===== config.mk =====
export PLATFORM = asap7
export DESIGN_NAME = map9v3_sched
export DESIGN_NICKNAME = d
export VERILOG_FILES = /design/src/rtl/map9v3_sched.sv
export SDC_FILE = /design/constraint.sdc
export NUM_CORES = 1
export LEC_CHECK = 0
export BUFFER_PORTS_ARGS = -buffer_cell BUFx2_ASAP7_75t_R
export CAP_MARGIN = 5
export CORE_ASPECT_RATIO = 1.2
export CORE_MARGIN = 1
export CORE_UTILIZATION = 40
export CORNER = BC
export CTS_CLUSTER_DIAMETER = 25
export CTS_CLUSTER_SIZE = 12
export DETAILED_ROUTE_END_ITERATION = 12
export GPL_ROUTABILITY_DRIVEN = 0
export PLACE_DENSITY_LB_ADDON = 0.3
export SETUP_SLACK_MARGIN = 50.0
export SLEW_MARGIN = 20
export SYNTH_ARGS = -nofsm -noshare
export SYNTH_HDL_FRONTEND = slang
export SYNTH_SLANG_ARGS = --single-unit
export TNS_END_PERCENT = 10

===== constraint.sdc =====
# times in ps, capacitances in fF
create_clock -name clock -period 305 [get_ports clock]
set_clock_uncertainty 10 [all_clocks]
set_input_delay 76.25 -clock clock [delete_from_list [all_inputs] [get_ports clock]]
set_output_delay 76.25 -clock clock [all_outputs]
set_load 1 [all_outputs]

===== src/rtl/map9v3_sched.sv =====
// Round-robin scheduler sharing one map9v3 engine among NUM_REQ requesters.
// Optional watchdog abort enabled by defining MAP9_SCHED_TIMEOUT_EN.
module map9v3_sched #(
  parameter int NUM_REQ        = 4,
  parameter int START_HOLD     = 3,
  parameter int TIMEOUT_CYCLES = 1024
) (
  input  logic                   clock,
  input  logic                   reset_n,
  input  logic [NUM_REQ-1:0]     req,
  input  logic [9*NUM_REQ-1:0]   req_n,
  output logic [NUM_REQ-1:0]     req_ack,
  output logic [NUM_REQ-1:0]     rsp_valid,
  input  logic [NUM_REQ-1:0]     rsp_ready,
  output logic [8:0]             rsp_dp,
  output logic                   rsp_err,
  output logic                   busy,
  output logic                   eng_start,
  output logic [8:0]             eng_n,
  input  logic                   eng_done,
  input  logic [8:0]             eng_dp
);

  localparam int IW = (NUM_REQ > 1) ? $clog2(NUM_REQ) : 1;
  localparam int HW = $clog2(START_HOLD + 1);
  localparam logic [HW-1:0] HOLD_LIM = HW'(START_HOLD);

  typedef enum logic [1:0] {IDLE, LAUNCH, RUN, RESP} state_t;

  state_t          state;
  logic [IW-1:0]   last_grant;
  logic [IW-1:0]   owner;
  logic [HW-1:0]   hold;
  logic            any_req;
  logic [IW-1:0]   winner;
  logic [IW-1:0]   cand;

  // Scan offsets from farthest to nearest so the first requester after last_grant wins.
  always_comb begin
    any_req = 1'b0;
    winner  = '0;
    cand    = '0;
    for (int unsigned k = NUM_REQ; k >= 1; k--) begin
      cand = IW'((32'(last_grant) + k) % NUM_REQ);
      if (req[cand]) begin
        any_req = 1'b1;
        winner  = cand;
      end
    end
  end

`ifdef MAP9_SCHED_TIMEOUT_EN
  localparam logic [10:0] WD_LIM = 11'(TIMEOUT_CYCLES - 1);
  logic [10:0] wd;
`endif

  always_ff @(posedge clock or negedge reset_n) begin
    if (!reset_n) begin
      state      <= IDLE;
      last_grant <= IW'(NUM_REQ - 1);
      owner      <= '0;
      hold       <= '0;
      req_ack    <= '0;
      rsp_valid  <= '0;
      rsp_dp     <= '0;
      busy       <= 1'b0;
      eng_start  <= 1'b0;
      eng_n      <= '0;
`ifdef MAP9_SCHED_TIMEOUT_EN
      rsp_err    <= 1'b0;
      wd         <= '0;
`endif
    end else begin
      req_ack <= '0;
      case (state)
        IDLE: begin
          if (any_req) begin
            req_ack[winner] <= 1'b1;
            owner           <= winner;
            eng_n           <= req_n[9*winner +: 9];
            eng_start       <= 1'b1;
            busy            <= 1'b1;
            hold            <= HW'(1);
            state           <= LAUNCH;
`ifdef MAP9_SCHED_TIMEOUT_EN
            wd              <= '0;
`endif
          end
        end
        LAUNCH: begin
          // Stay high until the engine has also dropped any done left from the last job.
          if (hold >= HOLD_LIM && !eng_done) begin
            eng_start <= 1'b0;
            state     <= RUN;
          end else if (hold < HOLD_LIM) begin
            hold <= hold + 1'b1;
          end
        end
        RUN: begin
          if (eng_done) begin
            rsp_dp           <= eng_dp;
            rsp_valid[owner] <= 1'b1;
            state            <= RESP;
          end
        end
        RESP: begin
          if (rsp_valid[owner] && rsp_ready[owner]) begin
            rsp_valid  <= '0;
            last_grant <= owner;
            busy       <= 1'b0;
            state      <= IDLE;
`ifdef MAP9_SCHED_TIMEOUT_EN
            rsp_err    <= 1'b0;
`endif
          end
        end
        default: state <= IDLE;
      endcase
`ifdef MAP9_SCHED_TIMEOUT_EN
      // Placed after the case so an expiring watchdog overrides the LAUNCH/RUN updates.
      if ((state == LAUNCH) || (state == RUN && !eng_done)) begin
        if (wd == WD_LIM) begin
          eng_start        <= 1'b0;
          rsp_dp           <= '0;
          rsp_err          <= 1'b1;
          rsp_valid[owner] <= 1'b1;
          state            <= RESP;
        end else begin
          wd <= wd + 1'b1;
        end
      end
`endif
    end
  end

`ifndef MAP9_SCHED_TIMEOUT_EN
  // No watchdog in this build; TIMEOUT_CYCLES is only referenced to keep the parameter list uniform.
  assign rsp_err = (TIMEOUT_CYCLES < 0);
`endif

endmodule


==> impl_metrics.env, run 1 <==
export IMPL_multi_input_area_um2=13.50
export IMPL_cts_root_buf="BUFx2"
export IMPL_drive_gt1_share_pct=42.01
export IMPL_rsz0062_at_grt="false"
export IMPL_n_antenna_cell=0
export IMPL_layout_min_cycle_time_ps=222.1
export IMPL_cp_num_buf_inv=1
export IMPL_grt_max_degree=37
export IMPL_worstSetupStartpointType="register"
export IMPL_critPathTopFamily="compound AO/OA/AOI/OAI gates"
export IMPL_holdCritPathClass="register to register"
export IMPL_detail_route_antenna_nets=0
export IMPL_crit_path_max_fanout=23
export IMPL_grt_pass1_wl_mm=1.026
export IMPL_dr_pass1_iters=5
export IMPL_gr_total_overflow=0
export IMPL_clock_sinks=36
export IMPL_setup_tns_ps=0
export IMPL_period_share_pct=72.83
export IMPL_ys_types=28
export IMPL_whs_path_depth=1
export IMPL_final_hold_viol_count=0
export IMPL_required_ps=321
export IMPL_post_cts_resized=0
export IMPL_fin_util_pct=55.27
export IMPL_netlist_instances=220
export IMPL_numCtsBuffers=5
export IMPL_cts_tree="done"
export IMPL_die_w_um=9.908
export IMPL_layout_commonest_cell="BUFx2"
export IMPL_final_net_count=393
export IMPL_clock_path_buffers=2
export IMPL_placedCellCount=398
export IMPL_drcViolationCount=0
export IMPL_yosysSeqAreaShare_pct=45.46
export IMPL_viasPerCell=5.879
export IMPL_setup_viol=0
export IMPL_ir_drop_mv=4.125
export IMPL_wl_um=621
export IMPL_pin_count=85
export IMPL_htree_levels=2
export IMPL_final_cell_mix="BUFx2, INVx1, DFFASRHQNx1, TIEHIx1, AND2x2"
export IMPL_max_freq_mhz=4502
export IMPL_worstPathArrival_ps=238
export IMPL_port_buffers=83
export IMPL_endpoint_kind="register"
export IMPL_ys_flop_type="DFFASRHQNx1"
export IMPL_synth_warnings=1
export IMPL_hold_buffers=0
export IMPL_critical_path_max_stage_delay_ps=53
export IMPL_drtIter0Drc=71
export IMPL_clkTransAtPathRegs_ps=24
export IMPL_tightest_slew_ps=134.3
export IMPL_reg2reg_depth=5
export IMPL_maxSlewHeadroom_pct=58.03
export IMPL_areaGrowthSynthToFinish_pct=32.35
export IMPL_cpMaxStageDelayCell="DFFASRHQNx1"
export IMPL_cp_common_cell="OA211x2"
export IMPL_wl_m4_um=84
export IMPL_dr_wl_m3_um=277
export IMPL_rows=34
export IMPL_clock_latency_ps=38
export IMPL_dp_hpwl_um=488.4
export IMPL_track_usage_pct=6.907
export IMPL_netlist_area_um2=30.02
export IMPL_dieArea_um2=113.8
export IMPL_cellPowerDensity_nw_per_um2=24140
export IMPL_core_area_um2=71.88
export IMPL_regArea_um2=13.65
export IMPL_vias=2387
export IMPL_power_leakage_nw=18.36
export IMPL_slew_viol_final=0
export IMPL_worstSetupPathType="register to register"
export IMPL_avgSynthCellArea_um2=0.1365
export IMPL_critical_path_depth=5
export IMPL_n_fill_cell=411
export IMPL_max_cap_violations=0
export IMPL_routed_top_layer="M5"
export IMPL_synth_seq_cells=36
export IMPL_worstPathCellList="INVx1 > OA211x2 > OAI21x1 > AO221x1 > OA211x2"
export IMPL_wire_per_inst_um=1.530
export IMPL_status="finished clean"
export IMPL_grt_pass1_vias=2323
export IMPL_start_util_pct=41.76
export IMPL_die_h_um=11.49
export IMPL_async_flop_share_pct=100.0
export IMPL_cts_setup_buffers=0
export IMPL_route_layer_m2_wl_um=219
export IMPL_final_cells=406
export IMPL_whs_ps=35.23
-- synthesized netlist by cell type (4+ instances only) --
cell | count | area share (%)
AO22x1 | 5 | 2.2
NAND2x1 | 11 | 3.2
AO221x1 | 13 | 6.3
NOR2x1 | 12 | 3.5
AND2x2 | 20 | 5.8
OA21x2 | 10 | 3.4
OAI21x1 | 4 | 1.6
AO21x1 | 14 | 4.1
AND3x1 | 10 | 2.9
DFFASRHQNx1 | 36 | 45
OA211x2 | 12 | 4.7
INVx1 | 42 | 6.1
BUFx2 | 11 | 2.7
-- worst register-to-register path, stage delays in order (launching register included) --
cell and delay (ps):
DFFASRHQNx1 53, INVx1 15, OA211x2 32, OAI21x1 46, AO221x1 36, OA211x2 19
-- power breakdown --
part / total (mW) / leakage (nW) / internal, mW / switching (mW)
logic: 0.493 / 13.6 / 0.255 / 0.238
registers: 0.355 / 4.22 / 0.293 / 0.0618
clock network: 0.111 / 0.538 / 0.0502 / 0.0606
-- layout make-up --
cell class                      count  area share (%)
Tap cell                           68           4.991
Sequential cell                    36           34.35
Tie cell                           37           4.073
Clock buffer                        7           1.688
Inverter                           42           4.624
Multi-Input combinational cell    128           33.98
Timing Repair Buffer               87           16.11
Clock inverter                      1          0.1835
-- routing by layer --
metal  global-route usage, %  vias to the layer above
M4                     3.974                       41
M7                         0                        -
M5                     3.297                        0
M3                     12.68                      182
M6                         0                        0
M1                         -                      936
M2                     14.38                     1228
-- registers in the layout, summed over array words and instances (netlist names) --
register,flops
rsp_dp,9
state,2
owner,2
eng_start,1
busy,1
last_grant,2
eng_n,9
req_ack,4
rsp_valid,4
hold,2
-- cell families after synthesis --
group           Yosys count  synth area share (%)
other cells               2                0.2914
buf+inv                  54                 9.276
simple gates             63                 19.57
flops                    36                 45.46
compound gates           65                 25.40
-- stage by stage --
stage | total power [mW] | setup slack, ps | cell area [um^2]
final | 0.9592 | 82.88 | 39.73
after global placement | 0.8526 | 49.65 | 38.99
after CTS | 0.9661 | 84.27 | 39.73
after floorplan | 0.7380 | 65.32 | 31.55
after detailed placement | 0.8579 | 49.62 | 38.99
after global routing | 1.001 | 74.85 | 39.73
-- final timing paths --
path	startpoint	slack, ps	to
min in group asynchronous	reset_n	40	hold[0]
max	last_grant[1]	83	eng_n[8]
max in group asynchronous	reset_n	190	last_grant[0]
min reg2reg	last_grant[1]	35	last_grant[1]
min	last_grant[1]	35	last_grant[1]
max reg2reg	last_grant[1]	83	eng_n[8]
Note: power is estimated with default switching activity, not from simulation.
==> run 2: changes to the inputs <==
- clock period: 305 -> 180 ps (I/O delays scaled with it)
==> run 2 against run 1 <==
  * The run now ends with setup timing unresolved
  * Register-to-register slack worse by 93 ps
  * Die area unchanged
  * First-iteration DRC count down 2.8%
  * Setup slack got worse by 93 ps
  * Via count increased by 2.8%
  * Clock power grew 40%
  * Highest routed layer unchanged
==> impl_metrics.env, run 2 (synthesized netlist as in run 1, its figures left out) <==
export IMPL_n_antenna_cell=0
export IMPL_rows=34
export IMPL_areaGrowthSynthToFinish_pct=45.36
export IMPL_grt_pass1_wl_mm=1.073
export IMPL_cts_tree="done"
export IMPL_final_net_count=419
export IMPL_slew_viol_final=0
export IMPL_port_buffers=83
export IMPL_cts_root_buf="BUFx2"
export IMPL_violations="setup timing"
export IMPL_ir_drop_mv=9.446
export IMPL_clkTransAtPathRegs_ps=27
export IMPL_die_h_um=11.49
export IMPL_detail_route_antenna_nets=0
export IMPL_viasPerCell=5.678
export IMPL_clock_latency_ps=39
export IMPL_busiest_layer="M3"
export IMPL_gr_total_overflow=0
export IMPL_maxSlewHeadroom_pct=75.73
export IMPL_track_usage_pct=7.266
export IMPL_whs_ps=2.969
export IMPL_die_w_um=9.908
export IMPL_max_cap_violations=0
export IMPL_fin_util_pct=60.71
export IMPL_use_m4_pct=3.580
export IMPL_place_area_um2=41.26
export IMPL_wl_um=652
export IMPL_grtUsagem3_pct=14.80
export IMPL_worstSetupPathType="register to register"
export IMPL_endpoint_kind="register"
export IMPL_numCtsBuffers=5
export IMPL_clock_sinks=36
export IMPL_power_leakage_nw=22.68
export IMPL_setup_tns_ps=-104.3
export IMPL_htree_levels=2
export IMPL_tightest_slew_ps=77.65
export IMPL_fin_ws_ps=-10.17
export IMPL_rsz0062_at_grt="true"
export IMPL_pin_count=85
export IMPL_worstSetupStartpointType="register"
export IMPL_core_area_um2=71.88
export IMPL_drive_gt1_share_pct=51.37
export IMPL_largest_registers="eng_n (9), rsp_dp (9)"
export IMPL_drcViolationCount=0
export IMPL_layout_commonest_cell="BUFx2"
export IMPL_wire_per_inst_um=1.509
export IMPL_status="finished, violations left"
export IMPL_worstPathArrival_ps=207
export IMPL_dieArea_um2=113.8
export IMPL_clock_path_buffers=2
export IMPL_vias=2453
export IMPL_setup_viol=13
export IMPL_dr_pass1_iters=4
export IMPL_crit_path_max_fanout=10
export IMPL_holdCritPathClass="input pin to async pin"
export IMPL_final_hold_viol_count=0
export IMPL_max_freq_mhz=5258
export IMPL_grt_pass1_vias=2440
export IMPL_required_ps=197
export IMPL_layout_min_cycle_time_ps=190.2
export IMPL_dp_hpwl_um=535.3
export IMPL_cellPowerDensity_nw_per_um2=42180
export IMPL_start_util_pct=41.76
export IMPL_grt_max_degree=23
export IMPL_grtUsagem2_pct=13.94
export IMPL_drtIter0Drc=69
export IMPL_final_cell_mix="BUFx2, BUFx3, DFFASRHQNx1, TIEHIx1, INVx1"
export IMPL_finalInstanceArea_um2=43.64
export IMPL_period_share_pct=105.7
run 2: cell count changes in the layout (fill, tap and decap cells not counted), moves of 4 or more:
cell	delta
BUFx2	-25
BUFx6f	+6
NOR2x1	-8
BUFx3	+43
INVx1	-8
NOR2x2	+8
INVx3	+4
INVx2	+5
run 2: worst max-delay path: stages (launching register included):
cell	delay [ps]
DFFASRHQNx1	54
NAND2x1	10
OA211x2	29
OAI21x1	15
BUFx6f	18
AO221x1	21
OA211x2	19
run 2: path summary, 6_finish.rpt:
| check | from | end | slack (ps) | depth (start not counted) |
|---|---|---|---|---|
| setup / recovery | last_grant[0] | eng_n[8] | -10 | 6 |
| hold reg to reg | eng_start | eng_start | 39 | 2 |
| hold / removal | reset_n | eng_n[5] | 3 | 1 |
| max in group asynchronous | reset_n | rsp_dp[7] | 106 | 2 |
| min in group clock | eng_dp[6] | rsp_dp[6] | 6 | 2 |
| setup reg to reg | last_grant[0] | eng_n[8] | -10 | 6 |
run 2: timing repair:
| action | in CTS | in global routing |
|---|---|---|
| gates cloned | 0 | 0 |
| resized for setup | 47 | 4 |
| endpoints found under the setup margin | 63 | 63 |
| hold buffers | 0 | 0 |
| setup buffers | 4 | 0 |
| pin swaps | 22 | 10 |
| hold endpoints to repair | 0 | 0 |
run 2: report_power, final:
| part | internal (mW) | switching (mW) | leakage, nW | total [mW] |
|---|---|---|---|---|
| Clock | 0.0469 | 0.108 | 0.364 | 0.155 |
| Combinational | 0.611 | 0.469 | 18.1 | 1.08 |
| Sequential | 0.497 | 0.109 | 4.22 | 0.606 |
| Total | 1.16 | 0.686 | 22.7 | 1.84 |
run 2: routing by layer:
metal | part of all wire (%) | vias to the layer above | wire [um]
M1 | - | 988 | -
M2 | 33 | 1271 | 215
M3 | 49 | 156 | 317
M4 | 12 | 38 | 78
M5 | 6.1 | 0 | 40
M6 | 0 | 0 | 0
M7 | 0 | - | 0
run 2: metrics by stage:
stage | power, mW | std cells | worst slack [ps]
3_3_place_gp | 1.561 | 420 | -21.29
5_1_grt | 1.911 | 432 | -13.66
2_1_floorplan | 1.251 | 255 | -26.18
6_report | 1.841 | 432 | -10.17
3_5_place_dp | 1.571 | 420 | -22.58
4_1_cts | 1.846 | 432 | -9.461
run 2: layout make-up:
class	instances	area, um^2
multi-input combinational	128	14.24
sequential	36	13.65
fill	393	28.24
clock buffer	5	0.3645
tie	37	1.618
clock inverter	3	0.2187
inverter	42	2.012
tap	68	1.983
timing repair buffer	113	9.550
==> run 3: changes to the inputs <==
- CORE_UTILIZATION: 40 -> 46
==> run 3 against run 2 <==
  * The flow still finishes with violations (setup timing)
  * Sequential power is essentially flat
  * Via count up 1.3%
  * Utilization is 7.7 points higher
  * Maximum frequency is 3.1% lower
  * First-iteration DRC count down 20%
  * Combinational power about the same
  * Sequential share of layout area increased by 0.16 points
  * Global-route usage rose by 0.90 points
  * Die area fell by 11%
==> impl_metrics.env, run 3 (synthesized netlist as in run 1, its figures left out) <==
export IMPL_clkTransAtPathRegs_ps=24
export IMPL_drtIter0Drc=55
export IMPL_p_int_mw=1.177
export IMPL_dr_pass1_iters=4
export IMPL_rows=32
export IMPL_largest_registers="eng_n (9), rsp_dp (9)"
export IMPL_setup_viol=12
export IMPL_grt_pass1_wl_mm=1.086
export IMPL_p_switching_mw=0.6759
export IMPL_fin_ws_ps=-16.23
export IMPL_cts_root_buf="BUFx2"
export IMPL_finalInstanceArea_um2=43.42
export IMPL_n_fill_cell=358
export IMPL_reg2reg_depth=6
export IMPL_worstPathArrival_ps=213
export IMPL_final_hold_viol_count=0
export IMPL_status="finished, violations left"
export IMPL_crit_reg2reg_launch="last_grant[0]"
export IMPL_p_comb_share_pct=57.3
export IMPL_areaGrowthSynthToFinish_pct=44.63
export IMPL_n_antenna_cell=0
export IMPL_cpMaxStageDelayCell="DFFASRHQNx1"
export IMPL_grt_max_degree=23
export IMPL_seq_power_share_pct=32.7
export IMPL_layout_commonest_cell="BUFx2"
export IMPL_slew_viol_final=0
export IMPL_cp_common_cell="OA211x2"
export IMPL_cts_tree="done"
export IMPL_pwr_share_clk_pct=10.1
export IMPL_r2r_end="eng_n[8]"
export IMPL_endpoint_kind="register"
export IMPL_dr_wl_m3_um=316
export IMPL_htree_levels=2
export IMPL_clock_path_buffers=2
export IMPL_worstSetupPathType="register to register"
export IMPL_final_cells=428
export IMPL_endpoint="eng_n[8]"
export IMPL_worstPathCellList="NAND2x1 > OA211x2 > OAI21x1 > BUFx6f > AO221x1 > OA211x2"
export IMPL_max_freq_mhz=5096
export IMPL_numCtsBuffers=5
export IMPL_whs_path_depth=2
export IMPL_cellPowerDensity_nw_per_um2=42660
export IMPL_wire_per_inst_um=1.526
export IMPL_dieArea_um2=101.7
export IMPL_max_cap_violations=0
export IMPL_track_usage_pct=8.162
export IMPL_die_h_um=10.85
export IMPL_crit_start="last_grant[0]"
export IMPL_layout_min_cycle_time_ps=196.2
export IMPL_tightest_slew_ps=63.90
export IMPL_clock_latency_ps=39
export IMPL_crit_path_max_fanout=22
export IMPL_port_buffers=83
export IMPL_swShare_pct=36.49
export IMPL_final_net_count=419
export IMPL_placedCellCount=418
export IMPL_rrSetupSlack_ps=-16
export IMPL_core_area_um2=63.45
export IMPL_ir_drop_mv=8.310
export IMPL_worstSetupStartpointType="register"
export IMPL_min_delay_start="eng_dp[4]"
export IMPL_die_w_um=9.374
export IMPL_violations="setup timing"
export IMPL_clock_sinks=36
export IMPL_pin_count=85
export IMPL_drcViolationCount=0
export IMPL_setup_tns_ps=-151.7
export IMPL_vias=2484
export IMPL_grt_pass1_vias=2476
export IMPL_dp_hpwl_um=526.7
export IMPL_holdCritPathClass="input pin to register"
export IMPL_place_area_um2=41.20
export IMPL_required_ps=197
export IMPL_final_cell_mix="BUFx2, BUFx3, INVx1, DFFASRHQNx1, TIEHIx1"
export IMPL_power_leakage_nw=22.49
export IMPL_detail_route_antenna_nets=0
export IMPL_start_util_pct=47.31
export IMPL_route_layer_m2_wl_um=215
export IMPL_wl_m4_um=88
export IMPL_maxSlewHeadroom_pct=80.03
export IMPL_critical_path_max_stage_delay_ps=55
export IMPL_gr_total_overflow=0
export IMPL_viasPerCell=5.804
export IMPL_wl_um=653
export IMPL_rsz0062_at_grt="true"
export IMPL_period_share_pct=109.0
export IMPL_drive_gt1_share_pct=50.82
==> run 3: worst min path at each step <==
stage | to | slack [ps]
floorplan | last_grant[0] | 9
global placement | eng_start | 37
detailed placement | eng_start | 38
CTS | req_ack[1] | 0.7
global route | rsp_dp[0] | 4
finish | rsp_dp[4] | 7
==> run 3: stage by stage <==
| stage | total power, mW | worst slack, ps | hold WS [ps] | utilization (%) |
|---|---|---|---|---|
| 5_1_grt | 1.919 | -17.50 | 3.886 | 68.43 |
| 3_5_place_dp | 1.571 | -22.98 | 38.05 | 64.94 |
| 6_report | 1.852 | -16.23 | 6.623 | 68.43 |
| 3_3_place_gp | 1.559 | -20.35 | 36.61 | 64.94 |
| 2_1_floorplan | 1.251 | -26.18 | 9.208 | - |
| 4_1_cts | 1.853 | -12.16 | 0.7463 | 68.24 |
==> run 3: repair_timing <==
action                                  in CTS  in global routing
endpoints found under the setup margin      64                 64
gates resized for setup                     42                  3
endpoints found under the hold margin        0                  3
setup buffers                                1                  0
hold buffers                                 0                  1
pin swaps                                   16                 18
==> run 3: power by group through the flow <==
stage	Sequential (mW)	Combinational [mW]	Clock, mW
after floorplan	0.593	0.658	0
after global placement	0.597	0.962	0
after detailed placement	0.598	0.973	0
after CTS	0.604	1.06	0.187
after global routing	0.614	1.11	0.196
final	0.605	1.06	0.187
==> run 3: layout make-up <==
type / count / area [um^2] / share of cell area (%)
Clock buffer: 7 / 0.6707 / 1.545
Clock inverter: 1 / 0.07290 / 0.1679
Inverter: 42 / 1.939 / 4.466
Multi-Input combinational cell: 128 / 14.24 / 32.81
Sequential cell: 36 / 13.65 / 31.43
Tap cell: 64 / 1.866 / 4.298
Tie cell: 37 / 1.618 / 3.727
Timing Repair Buffer: 113 / 9.360 / 21.56
==> run 3: critical path, delay by kind of cell (launching register included) <==
kind | cells | cell delay, ps
and+or+nand+nor | 1 | 10
buffers and inverters | 1 | 19
AOI/OAI and AO/OA | 4 | 84
DFF | 1 | 55
==> run 3: metal layers <==
metal | global-route usage [%] | part of all wire (%) | vias up
M1 | - | - | 989
M2 | 15.52 | 33 | 1315
M3 | 16.22 | 48 | 144
M4 | 4.911 | 13 | 36
M5 | 3.554 | 5.1 | 0
M6 | 0 | 0 | 0
M7 | 0 | 0 | -
